==> src/rtl/addsub_pkg.sv <==
// Shared definitions for the bit-serial add/subtract engine: operation codes,
// FSM state encoding and the signed-overflow rule used for the final flags.
package addsub_pkg;

  localparam logic OP_ADD = 1'b0;
  localparam logic OP_SUB = 1'b1;

  typedef enum logic [1:0] {
    ST_IDLE = 2'd0,
    ST_RUN  = 2'd1,
    ST_DONE = 2'd2
  } state_e;

  // For a subtraction the signs must differ to overflow; for an addition they must match.
  function automatic logic signedOverflow(input logic opV, input logic aMsb,
                                          input logic bMsb, input logic rMsb);
    logic signsAgree;
    signsAgree = (opV == OP_SUB) ? (aMsb != bMsb) : (aMsb == bMsb);
    return signsAgree && (rMsb != aMsb);
  endfunction

endpackage

==> src/rtl/addsub_bit_cell.sv <==
// One-bit full adder / full subtractor. With op=OP_SUB it computes a-b-cin and
// cout is the borrow out; otherwise a+b+cin with cout as the carry out.
module addsub_bit_cell
  import addsub_pkg::*;
(
  input  logic a,
  input  logic b,
  input  logic cin,
  input  logic op,
  output logic s,
  output logic cout
);

  always_comb begin
    s = a ^ b ^ cin;
    if (op == OP_SUB) begin
      cout = (~a & b) | (~(a ^ b) & cin);
    end else begin
      cout = (a & b) | (cin & (a ^ b));
    end
  end

endmodule

==> src/rtl/serial_addsub_unit.sv <==
// Bit-serial add/subtract engine: one shared bit cell walks the operands LSB
// first over WIDTH cycles, then presents the full result with a one-cycle done.
module serial_addsub_unit
  import addsub_pkg::*;
#(
  parameter int WIDTH = 8
) (
  input  logic             clk,
  input  logic             rst,
  input  logic             start,
  input  logic             op,
  input  logic [WIDTH-1:0] a_in,
  input  logic [WIDTH-1:0] b_in,
  output logic             busy,
  output logic             done,
  output logic [WIDTH-1:0] result,
  output logic             carry_out,
  output logic             overflow
);

  localparam int CW = $clog2(WIDTH + 1);
  localparam logic [CW-1:0] LAST_BIT = CW'(WIDTH - 1);

  state_e           state_q, state_d;
  logic [WIDTH-1:0] aSh_q, aSh_d;
  logic [WIDTH-1:0] bSh_q, bSh_d;
  logic [WIDTH-1:0] resSh_q, resSh_d;
  logic [WIDTH-1:0] result_q, result_d;
  logic [CW-1:0]    count_q, count_d;
  logic             op_q, op_d;
  logic             aMsb_q, aMsb_d;
  logic             bMsb_q, bMsb_d;
  logic             carry_q, carry_d;
  logic             carryOut_q, carryOut_d;
  logic             overflow_q, overflow_d;

  logic             cellS;
  logic             cellCout;
  logic [WIDTH-1:0] resShifted;

  addsub_bit_cell u_cell (
    .a    (aSh_q[0]),
    .b    (bSh_q[0]),
    .cin  (carry_q),
    .op   (op_q),
    .s    (cellS),
    .cout (cellCout)
  );

  // Each new bit enters at the MSB so that after WIDTH shifts bit 0 sits at the LSB.
  assign resShifted = {cellS, resSh_q[WIDTH-1:1]};

  always_comb begin
    state_d    = state_q;
    aSh_d      = aSh_q;
    bSh_d      = bSh_q;
    resSh_d    = resSh_q;
    result_d   = result_q;
    count_d    = count_q;
    op_d       = op_q;
    aMsb_d     = aMsb_q;
    bMsb_d     = bMsb_q;
    carry_d    = carry_q;
    carryOut_d = carryOut_q;
    overflow_d = overflow_q;

    case (state_q)
      ST_RUN: begin
        aSh_d   = aSh_q >> 1;
        bSh_d   = bSh_q >> 1;
        resSh_d = resShifted;
        carry_d = cellCout;
        count_d = count_q + CW'(1);
        if (count_q == LAST_BIT) begin
          state_d    = ST_DONE;
          result_d   = resShifted;
          carryOut_d = cellCout;
          overflow_d = signedOverflow(op_q, aMsb_q, bMsb_q, cellS);
        end
      end
      // IDLE, DONE and the unused encoding all accept a new operation.
      default: begin
        state_d = ST_IDLE;
        if (start) begin
          state_d = ST_RUN;
          aSh_d   = a_in;
          bSh_d   = b_in;
          op_d    = op;
          aMsb_d  = a_in[WIDTH-1];
          bMsb_d  = b_in[WIDTH-1];
          carry_d = 1'b0;
          count_d = '0;
        end
      end
    endcase
  end

  always_ff @(posedge clk) begin
    if (rst) begin
      state_q    <= ST_IDLE;
      aSh_q      <= '0;
      bSh_q      <= '0;
      resSh_q    <= '0;
      result_q   <= '0;
      count_q    <= '0;
      op_q       <= 1'b0;
      aMsb_q     <= 1'b0;
      bMsb_q     <= 1'b0;
      carry_q    <= 1'b0;
      carryOut_q <= 1'b0;
      overflow_q <= 1'b0;
    end else begin
      state_q    <= state_d;
      aSh_q      <= aSh_d;
      bSh_q      <= bSh_d;
      resSh_q    <= resSh_d;
      result_q   <= result_d;
      count_q    <= count_d;
      op_q       <= op_d;
      aMsb_q     <= aMsb_d;
      bMsb_q     <= bMsb_d;
      carry_q    <= carry_d;
      carryOut_q <= carryOut_d;
      overflow_q <= overflow_d;
    end
  end

  assign busy      = (state_q == ST_RUN);
  assign done      = (state_q == ST_DONE);
  assign result    = result_q;
  assign carry_out = carryOut_q;
  assign overflow  = overflow_q;

endmodule
==> config.mk <==
export PLATFORM = ihp-sg13g2
export DESIGN_NAME = serial_addsub_unit
export DESIGN_NICKNAME = d
export VERILOG_FILES = /design/src/rtl/addsub_pkg.sv /design/src/rtl/addsub_bit_cell.sv /design/src/rtl/serial_addsub_unit.sv
export SDC_FILE = /design/constraint.sdc
export NUM_CORES = 1
export LEC_CHECK = 0
export ABC_AREA = 1
export ABC_CLOCK_PERIOD_IN_PS = 1000
export BUFFER_PORTS_ARGS = -buffer_cell sg13g2_buf_4
export CAP_MARGIN = 5
export CORE_UTILIZATION = 35
export CTS_CLUSTER_DIAMETER = 50
export CTS_CLUSTER_SIZE = 5
export DETAILED_ROUTE_END_ITERATION = 16
export GPL_ROUTABILITY_DRIVEN = 0
export RECOVER_POWER = 100
export REMOVE_ABC_BUFFERS = 1
export SLEW_MARGIN = 10
export SYNTH_ARGS = -nofsm -noshare
export SYNTH_HDL_FRONTEND = slang
export SYNTH_HIERARCHICAL = 1
export SYNTH_SLANG_ARGS = --single-unit
==> constraint.sdc <==
create_clock -name clk -period 1 [get_ports clk]
set_clock_uncertainty 0.15 [all_clocks]
set_input_delay 0.2 -clock clk [delete_from_list [all_inputs] [get_ports clk]]
set_output_delay 0.2 -clock clk [all_outputs]
set_load 0.02 [all_outputs]
# After elaboration in Yosys (flattened, before gate mapping)

Cells that the tools add are included.

$add $sub $neg: 1
$mul: 0
Div/mod/pow operators: 0
Magnitude comparators: 0
Equality and inequality tests: 7
Shift operators: 0
Muxes and demuxes: 13
Bitwise gates (word level): 11
Reduce and logical (&&, ||, !) cells: 5

Operator list:

| kind                                                 | count |
|---|---|
| two-way mux 7 bit                                    | 4 |
| two-way mux 4 bit                                    | 2 |
| two-way mux 1 bit                                    | 5 |
| adder 4 x 1 -> 4 bit (second input constant)         | 1 |
| AND 1 bit                                            | 4 |
| equality test 4 x 3 -> 1 bit (second input constant) | 1 |
| two-way mux 2 bit                                    | 2 |
| AND reduction 2 bit                                  | 2 |
| inverter 1 bit                                       | 3 |
| equality test 2 x 1 -> 1 bit (second input constant) | 1 |
| equality test 2 bit (second input constant)          | 1 |
| != test 1 bit                                        | 2 |
| != test 2 x 1 -> 1 bit (second input constant)       | 1 |
| OR 1 bit                                             | 2 |
| nonzero test 2 bit                                   | 1 |
| OR reduction 2 bit                                   | 1 |
| bitwise XOR 1 bit                                    | 2 |
| equality test 1 bit                                  | 1 |
| logical AND 1 bit                                    | 1 |

Register bits after elaboration: 44
Latch bits: 0
RAM bits: 0
Bits in read-only memories: 0
Input port bits: 20
Output and inout bits: 12
Word-level logic and storage cells: 51
Memories kept: 0

# Logic depth before layout (Yosys ltp)

Gate-level depths: netlist of run 1.

Depth after elaboration: 6
Depth in mapped cells: 9
Mapped depth without buffers: 9

# By module

The synthesis of run 1 kept the hierarchy.

By module, submodules not included:

| module             | instances | cells each | area each (µm²) | sequential area each (µm²) |
|---|---|---|---|---|
| serial_addsub_unit | 1         | 219        | 3597.9          | 2106.5 |
| addsub_bit_cell    | 1         | 12         | 101.6           | 0.0 |

# Worst setup path after synthesis of run 1

No wires, ideal clock.

Path type: register -> register
Start: reg count_q[0]
End: reg carryOut_q, in the netlist carry_out
Setup time: 0.120 ns
Arrival time: 0.698 ns
Required time: 0.730 ns
Setup slack: 0.032 ns
Stages on the path, launching flop included: 7
Path buffers: 1
Clock period less this slack: 0.968 ns
Cells stage by stage: dfrbpq_1 -> nand2_1 -> nor2b_1 -> nand3_1 -> buf_4 -> nand3_1 -> nand2_1

Word-level cells in the longest chain between the ends: 2

Ends and longest elaborated chain:

| element                       | line                      | text |
|---|---|---|
| from (decl)                   | serial_addsub_unit.sv:29  | `logic [CW-1:0] count_q, count_d;` |
| from (signal assigned)        | serial_addsub_unit.sv:118 | `count_q <= count_d;` |
| equality test 4 x 3 -> 1 bit  | serial_addsub_unit.sv:74  | `if (count_q == LAST_BIT) begin` |
| AND reduction 2 bit (no line) | n/a                       |  |
| to (signal assigned)          | serial_addsub_unit.sv:123 | `carryOut_q <= carryOut_d;` |
| to (decl)                     | serial_addsub_unit.sv:34  | `logic carryOut_q, carryOut_d;` |

Every way passes these cells.
A chain may end at the register's enable or synchronous reset.

# Worst setup path after layout of run 1

Start: reg state_q[1]
End: reg aSh_q[0]

Word-level cells in the longest chain between the ends: 2
Elaborated cells between the ends (all ways): 3
Those cells by class: eq/ne (1); mux (1); reduce/logical (1)

Ends and longest elaborated chain:

| element                                                        | line                      | text |
|---|---|---|
| from (decl)                                                    | serial_addsub_unit.sv:24  | `state_e state_q, state_d;` |
| from (signal assigned)                                         | serial_addsub_unit.sv:113 | `state_q <= state_d;` |
| equality test 2 x 1 -> 1 bit (*)                               | serial_addsub_unit.sv:67  | `case (state_q)` |
| two-way mux 7 bit / nonzero test 2 bit (equally long branches) | n/a                       |  |
| to (signal assigned)                                           | serial_addsub_unit.sv:114 | `aSh_q <= aSh_d;` |
| to (decl)                                                      | serial_addsub_unit.sv:25  | `logic [WIDTH-1:0] aSh_q, aSh_d;` |

Every way passes the cells marked *; elsewhere a longest branch is shown, timed or not.

==> results of run 1 <==
## cells by family after synthesis
kind of cell / Yosys count
buffers and inverters: 36
other: 1
and+or+nand+nor: 94
xor gates and xnor gates: 3
AOI/OAI and AO/OA: 54
DFF: 43
## registers in the layout (all words and copies together), names as in the netlist
register,flops
resSh_q,7
carry_out,1
aSh_q,8
aMsb_q,1
state_q,2
carry_q,1
overflow,1
count_q,4
bSh_q,8
bMsb_q,1
op_q,1
result,8
## cells in the final DEF, fill, tap and decap left out, types with 2 or more instances in the layout
cell	netlist	layout
sg13g2_nor2b_2	1	7
sg13g2_nor3_2	1	2
sg13g2_dfrbpq_1	43	42
sg13g2_nand2_2	3	19
sg13g2_buf_8	0	21
sg13g2_a21oi_1	41	19
sg13g2_nand4_1	10	10
sg13g2_nor3_1	3	2
sg13g2_buf_1	5	34
sg13g2_inv_4	0	3
sg13g2_buf_4	1	31
sg13g2_nand2_1	37	21
sg13g2_a21oi_2	0	22
sg13g2_nand3_1	15	15
sg13g2_nor2_1	10	9
sg13g2_tiehi	1	43
sg13g2_inv_2	5	2
sg13g2_xnor2_1	2	2
sg13g2_buf_16	0	2
sg13g2_dlygate4sd3_1	0	16
sg13g2_inv_1	19	24
sg13g2_o21ai_1	12	12
sg13g2_nor2b_1	12	6
## area by class of cell
cell class                 instances  share of cell area, %
multi-input combinational        151                  27.20
sequential                        43                  36.97
tie                               43                  5.472
timing repair buffer              96                  24.94
clock buffer                       9                  2.291
inverter                          24                  2.641
clock inverter                     5                 0.4773
## cells in the mapped netlist (all sizes together)
master  count  area share [%]
tiehi       1            0.20
a22oi       1            0.29
nor2b      13             3.3
dfrbpq     43              57
xor2        1            0.39
a21oi      41              10
nand2b      1            0.25
inv        24             3.8
nor3        4             1.2
and3        1            0.34
nand3      15             3.7
buf        12             2.8
o21ai      12             2.9
nand2      40             8.1
nand4      10             2.9
nor2       10             2.0
xnor2       2            0.78
## final timing paths
path	from	to
worst max-delay path	state_q[1]$_SDFFE_PP0P_	aSh_q[0]$_SDFFE_PP0P_
worst min-delay path	op	op_q$_SDFFE_PP0P_
worst max register to register	state_q[1]$_SDFFE_PP0P_	aSh_q[0]$_SDFFE_PP0P_
worst min register to register	result[5]$_SDFFE_PP0P_	result[5]$_SDFFE_PP0P_
## metrics by stage
stage               hold slack (ns)  util [%]  setup TNS, ns
floorplan                    0.1027         -         -6.564
global placement             0.1315     47.72        -0.2164
detailed placement           0.1387     47.72        -0.3218
CTS                        0.003623     55.78         -1.296
global route               0.004983     56.75         -3.310
finish                      0.02233     56.75         -1.035
## worst max-delay path, stage by stage (launching register included)
cell and delay (ns):
sg13g2_dfrbpq_1 0.18, sg13g2_inv_2 0.03, sg13g2_nand2_2 0.06, sg13g2_buf_8 0.09, sg13g2_buf_16 0.07, sg13g2_nand2_2 0.07, sg13g2_inv_4 0.08, sg13g2_buf_1 0.09
sg13g2_nand2_2 0.06, sg13g2_a21oi_2 0.06
## layer usage
layer / share of wire [%] / track usage, % / up-vias
Metal1: - / - / 1036
Metal2: 58 / 13.63 / 782
Metal5: 0 / 0 / -
Metal3: 41 / 8.477 / 16
Metal4: 0.91 / 0 / 0
## power by group
group / internal [mW] / switching, mW
Combinational: 0.255 / 0.197
Sequential: 2.41 / 0.0283
Clock: 0.346 / 0.389
Total: 3.01 / 0.614
## timing repair
| item | 4_1_cts | 5_1_grt |
|---|---|---|
| pin swaps | 18 | 3 |
| setup endpoints to repair | 28 | 42 |
| resized for setup | 60 | 20 |
| hold buffers | 15 | 1 |
| hold endpoints to repair | 17 | 1 |
| setup buffers | 6 | 3 |
==> flow_summary.rst, run 1 <==
.. list-table::
   :header-rows: 1

   * - Metric
     - Value
   * - I/O pin count
     - 32
   * - Xor and xnor fraction of the mapped netlist area
     - 1.177%
   * - Final setup violation count
     - 30
   * - Leakage
     - 310.4 nW
   * - Final critical path time including I/O delays and setup
     - 1.065 ns
   * - Clock tree from TritonCTS
     - done
   * - Final Max Tran Viols
     - 0
   * - TAP cells
     - 0
   * - Worst hold path depth
     - 3
   * - Total length of routed wires
     - 7335 microns
   * - Maximum number of pins on one net before global-route repair
     - 9
   * - Routed wirelength normalized by instance count
     - 19.77 microns
   * - Global-route wire length before repair
     - 11510 microns
   * - Post-synthesis compound-gate area fraction
     - 13.29%
   * - IO buf count
     - 31
   * - Final standard cell count with taps included and fillers excluded
     - 371
   * - Number of global-route vias before repair
     - 1950
   * - Remaining routing DRC violations
     - 0
   * - Fillcell total
     - 559
   * - Routed length on Metal2
     - 4255 microns
   * - Detailed Place HPWL
     - 5248 microns
   * - Fmax achieved
     - 0.9388 GHz
   * - Run status
     - complete, but fails checks
   * - Worst relative slew slack
     - 90.22%
   * - Synthesized-area fraction occupied by and/or/nand/nor cells
     - 21.78%
   * - Wire length on Metal4
     - 67 microns
   * - Number of placed instances, taps included
     - 332
   * - Antenna Diode Count
     - 0
   * - Worst ir drop on vdd
     - 0.007029 V
   * - Overall Global Routing Usage
     - 5.367%
   * - Cts bufs inserted
     - 9
   * - Fraction of final layout cells sized beyond drive strength 1
     - 30.19%
   * - Post-layout net count
     - 388
   * - Worst-path clk slew
     - 0.04 ns
   * - Multiplexer share of the synthesized area
     - 0%
   * - Pins over their fanout limit
     - 0
   * - Share of the cycle needed by the critical path after routing
     - 106.5%
   * - Data arrival time of the critical path
     - 1.02 ns
   * - Power density relative to cell area
     - 634.9 nW/um^2
   * - Core region area
     - 10050 sq um
   * - Std cell rows
     - 26
   * - Launching element type of the critical path
     - register
   * - Critical path class
     - register to register
   * - Detail Route Metal3 WL
     - 3012 microns
   * - Storage element area
     - 2108 sq um
   * - Sequential share of the synthesized area
     - 56.94%
   * - Chip height
     - 137.8 microns
   * - Min-delay worst type
     - input pin to register
   * - Hold violation count in the final report
     - 0
   * - Antenna violations before repair
     - 0
   * - Yosys warning total
     - 4
   * - Final setup margin
     - -0.06524 ns
   * - Reg2Reg Setup Slack
     - -0.07 ns
   * - Clock Latency Late Sink
     - 0.23 ns
   * - 1st-pass router iterations
     - 4
   * - Synthesized area per cell
     - 16.02 sq um
   * - Clock tree sinks
     - 43
   * - Via count
     - 1834
   * - Number of synthesized register bits
     - 43
   * - Congestion Overflow GR
     - 0
   * - Antenna Violating Nets Remaining
     - 0
   * - Post-DP Area
     - 4795 sq um
   * - Endpoint class of the critical path
     - register
   * - Depth of the most critical reg-to-reg path
     - 9
   * - Signed area change from the synthesized netlist to the final layout
     - 54.14%
   * - Number of different library cells in the post-synthesis netlist
     - 23
   * - Cell at the root of the clock tree
     - sg13g2_buf_4
   * - Data required time at the worst endpoint
     - 0.95 ns
   * - Number of DRC markers after the initial detailed-route iteration
     - 69
   * - Maximum net fanout on the critical path
     - 5
   * - Netlist area before placement
     - 3700 sq um
   * - Largest family of logic cells by synthesized area
     - simple AND/OR/NAND/NOR gates
   * - Vias per std cell
     - 4.943
   * - H-tree depth
     - 3
   * - Area of combinational cells with multiple inputs
     - 1551 sq um
   * - Starting density of the core
     - 36.82%
   * - Failing checks
     - setup timing
   * - Minimum setup slack after placement
     - -0.04909 ns
   * - Die Width
     - 137.8 microns
   * - Final design area excluding fillers
     - 5703 sq um
   * - Maximum Capacitance Violations
     - 0
   * - Final Total Pwr
     - 3.621 mW
   * - Pin slew with the least headroom to its limit
     - 0.2452 ns
   * - Total die area
     - 18990 sq um
   * - Setup repair after global routing missed its margin
     - yes
   * - Number of buffers on the longest clock path
     - 2
   * - Syn Inst Count
     - 231
(Power assumes the default switching activity.)
==> run 2: changes to the inputs <==
--- a/config.mk
+++ b/config.mk
@@ -15,7 +15,6 @@
 export DETAILED_ROUTE_END_ITERATION = 16
 export GPL_ROUTABILITY_DRIVEN = 0
 export RECOVER_POWER = 100
-export REMOVE_ABC_BUFFERS = 1
 export SLEW_MARGIN = 10
 export SYNTH_ARGS = -nofsm -noshare
 export SYNTH_HDL_FRONTEND = slang
==> run 2 against run 1 <==
Effect of this change:
- the run still ends with setup timing unresolved
- global-route usage is 0.41 points lower
- register-to-register slack hardly changed
- via count is 0.16% higher
- worst setup slack worse by 0.0069 ns
- critical path depth stayed put
- design area is 2.0% lower
- cell count is 1.6% lower
- critical endpoint is now overflow$_SDFFE_PP0P_
- largest cell class unchanged
- highest routed layer unchanged
==> flow_summary.rst, run 2 (same netlist as run 1, synthesis figures left out) <==
.. list-table::
   :header-rows: 1

   * - Metric
     - Value
   * - TAP cells
     - 0 (unchanged)
   * - Signed area change from the synthesized netlist to the final layout
     - 51.01% (was 54.14%)
   * - Min-delay worst type
     - input pin to register (unchanged)
   * - Highest-count cells in the layout ignoring fill and taps
     - 43 x sg13g2_tiehi, 41 x sg13g2_dfrbpq_1, 31 x sg13g2_buf_1 (was 43 x sg13g2_tiehi, 42 x sg13g2_dfrbpq_1, 34 x sg13g2_buf_1)
   * - Worst Min Path Start
     - b_in[0] (was op)
   * - Routed length on Metal2
     - 3717 microns (was 4255 microns)
   * - I/O pin count
     - 32 (unchanged)
   * - Data arrival time of the critical path
     - 1.03 ns (was 1.02 ns)
   * - Antenna Violating Nets Remaining
     - 0 (unchanged)
   * - H-tree depth
     - 3 (unchanged)
   * - Delay contributed by the slowest stage of the critical path
     - 0.18 ns (about the same)
   * - Hold violation count in the final report
     - 0 (unchanged)
   * - Worst setup path start
     - state_q[1]$_SDFFE_PP0P_ (unchanged)
   * - Final design area excluding fillers
     - 5587 sq um (was 5703 sq um)
   * - Congestion Overflow GR
     - 0 (unchanged)
   * - Number of buffers and inverters on the critical path
     - 4 (was 5)
   * - Worst relative slew slack
     - 92.27% (was 90.22%)
   * - Routed wirelength normalized by instance count
     - 18.59 microns (was 19.77 microns)
   * - Maximum net fanout on the critical path
     - 3 (was 5)
   * - Share of the cycle needed by the critical path after routing
     - 107.2% (was 106.5%)
   * - Worst ir drop on vdd
     - 0.01477 V (was 0.007029 V)
   * - Detailed Place HPWL
     - 4791 microns (was 5248 microns)
   * - Cell at the root of the clock tree
     - sg13g2_buf_4 (unchanged)
   * - Maximum number of pins on one net before global-route repair
     - 9 (unchanged)
   * - Total length of routed wires
     - 6785 microns (was 7335 microns)
   * - Cell occurring most often along the worst timing path
     - sg13g2_nand2_2 (unchanged)
   * - Final setup margin
     - -0.07215 ns (was -0.06524 ns)
   * - Power density relative to cell area
     - 642.7 nW/um^2 (was 634.9 nW/um^2)
   * - Run status
     - complete, but fails checks (unchanged)
   * - IO buf count
     - 31 (unchanged)
   * - Endpoint class of the critical path
     - register (unchanged)
   * - Fmax achieved
     - 0.9327 GHz (was 0.9388 GHz)
   * - Detail Route Metal3 WL
     - 2829 microns (was 3012 microns)
   * - Pins over their fanout limit
     - 0 (unchanged)
   * - Clock tree sinks
     - 43 (unchanged)
   * - Launching point of the worst reg2reg path
     - state_q[1]$_SDFFE_PP0P_ (unchanged)
   * - Std cell rows
     - 26 (unchanged)
   * - Leakage
     - 315.2 nW (was 310.4 nW)
   * - Final Max Tran Viols
     - 0 (unchanged)
   * - Remaining routing DRC violations
     - 0 (unchanged)
   * - Number of DRC markers after the initial detailed-route iteration
     - 96 (was 69)
   * - CP top delay family
     - simple AND/OR/NAND/NOR gates (was buffers and inverters)
   * - Slowest cell on the critical path
     - sg13g2_dfrbpq_1 (unchanged)
   * - Wire length on Metal4
     - 238 microns (was 67 microns)
   * - Cts bufs inserted
     - 9 (unchanged)
   * - Global-route wire length before repair
     - 10720 microns (was 11510 microns)
   * - Failing checks
     - setup timing (unchanged)
   * - Die Width
     - 137.8 microns (unchanged)
   * - Clock Latency Late Sink
     - 0.22 ns (was 0.23 ns)
   * - Final critical path time including I/O delays and setup
     - 1.072 ns (was 1.065 ns)
   * - Final Total Pwr
     - 3.590 mW (was 3.621 mW)
   * - Critical path class
     - register to register (unchanged)
   * - Core region area
     - 10050 sq um (unchanged)
   * - Final setup violation count
     - 26 (was 30)
   * - Clock tree from TritonCTS
     - done (unchanged)
   * - Maximum Capacitance Violations
     - 0 (unchanged)
   * - Post-layout net count
     - 382 (was 388)
   * - Commonest non-fill, non-tap cell in the layout
     - sg13g2_tiehi (unchanged)
   * - Setup repair after global routing missed its margin
     - yes (unchanged)
   * - Fraction of final layout cells sized beyond drive strength 1
     - 30.68% (was 30.19%)
   * - Worst-path clk slew
     - 0.05 ns (was 0.04 ns)
   * - Starting density of the core
     - 36.82% (unchanged)
   * - Number of buffers on the longest clock path
     - 2 (unchanged)
   * - Vias per std cell
     - 5.033 (was 4.943)
   * - Top metal layer carrying routed signals
     - Metal4 (unchanged)
   * - Chip height
     - 137.8 microns (unchanged)
   * - Number of global-route vias before repair
     - 1882 (was 1950)
   * - Data required time at the worst endpoint
     - 0.96 ns (was 0.95 ns)
   * - Post-DP Area
     - 4603 sq um (was 4795 sq um)
   * - Overall Global Routing Usage
     - 4.952% (was 5.367%)
   * - Total die area
     - 18990 sq um (unchanged)
   * - Launching element type of the critical path
     - register (unchanged)
   * - Antenna Diode Count
     - 0 (unchanged)
   * - Pin slew with the least headroom to its limit
     - 0.1938 ns (was 0.2452 ns)
   * - Via count
     - 1837 (was 1834)
   * - Critical path cell sequence
     - inv_2 > nand2_2 > inv_4 > buf_8 > nand3_1 > buf_2 > nor2b_2 > nand2_2 > nand2_2 (was inv_2 > nand2_2 > buf_8 > buf_16 > nand2_2 > inv_4 > buf_1 > nand2_2 > a21oi_2)
   * - Antenna violations before repair
     - 0 (unchanged)
   * - 1st-pass router iterations
     - 4 (unchanged)
[run 2: cell types whose count changed in the layout (fill, tap and decap cells not counted), moves of 4 or more]
| cell | before | now |
|---|---|---|
| sg13g2_a21oi_1 | 19 | 23 |
| sg13g2_a21oi_2 | 22 | 18 |
| sg13g2_buf_2 | 1 | 6 |
| sg13g2_buf_8 | 21 | 14 |
| sg13g2_nor2_1 | 9 | 5 |
| sg13g2_nor2_2 | 1 | 5 |
[run 2: what timing repair did]
action / CTS / global route
endpoints found under the hold margin: 18 / 2
resized for setup: 43 / 48
pin swaps: 3 / 16
hold buffers: 14 / 2
setup buffers: 6 / 7
setup endpoints to repair: 22 / 40
[run 2: worst paths after layout]
kind,to,slack (ns),depth (start not counted)
worst max register to register,overflow$_SDFFE_PP0P_,-0.07,9
worst max-delay path,overflow$_SDFFE_PP0P_,-0.07,9
worst min-delay path,bSh_q[0]$_SDFFE_PP0P_,0.01,3
worst min register to register,result[2]$_SDFFE_PP0P_,0.14,2
[run 2: tightest hold or removal path: stages]
cell and delay [ns]:
sg13g2_buf_4 0.06, sg13g2_nand2_1 0.04, sg13g2_a21oi_1 0.05
[run 2: metrics by stage]
step / cells / setup TNS [ns] / setup slack [ns] / util, % / hold slack (ns)
after detailed placement: 323 / -0.6382 / -0.04653 / 45.81 / 0.1365
final: 365 / -0.6284 / -0.07215 / 55.60 / 0.01171
after global placement: 323 / -0.5785 / -0.05009 / 45.81 / 0.1334
after CTS: 357 / -0.5219 / -0.07039 / 53.14 / 0.001227
after floorplan: 273 / 0 / 0.03163 / - / 0.1274
after global routing: 365 / -2.898 / -0.1448 / 55.60 / -0.002215
[run 2: area by class of cell]
cell class,count,area (sq um)
Clock buffer,9,130.6
Clock inverter,5,27.22
Sequential cell,43,2110
Inverter,24,150.6
Fill cell,575,4462
Multi-Input combinational cell,151,1559
Tie cell,43,312.1
Timing Repair Buffer,90,1297
[run 2: power breakdown]
part | switching, mW | total, mW | internal (mW)
Sequential | 0.0277 | 2.43 | 2.41
Clock | 0.383 | 0.728 | 0.346
Combinational | 0.188 | 0.428 | 0.240
[run 2: metal layers]
layer | global-route usage [%] | up-vias
Metal1 | - | 1020
Metal2 | 12.77 | 782
Metal3 | 7.671 | 35
Metal4 | 0 | 0
Metal5 | 0 | -
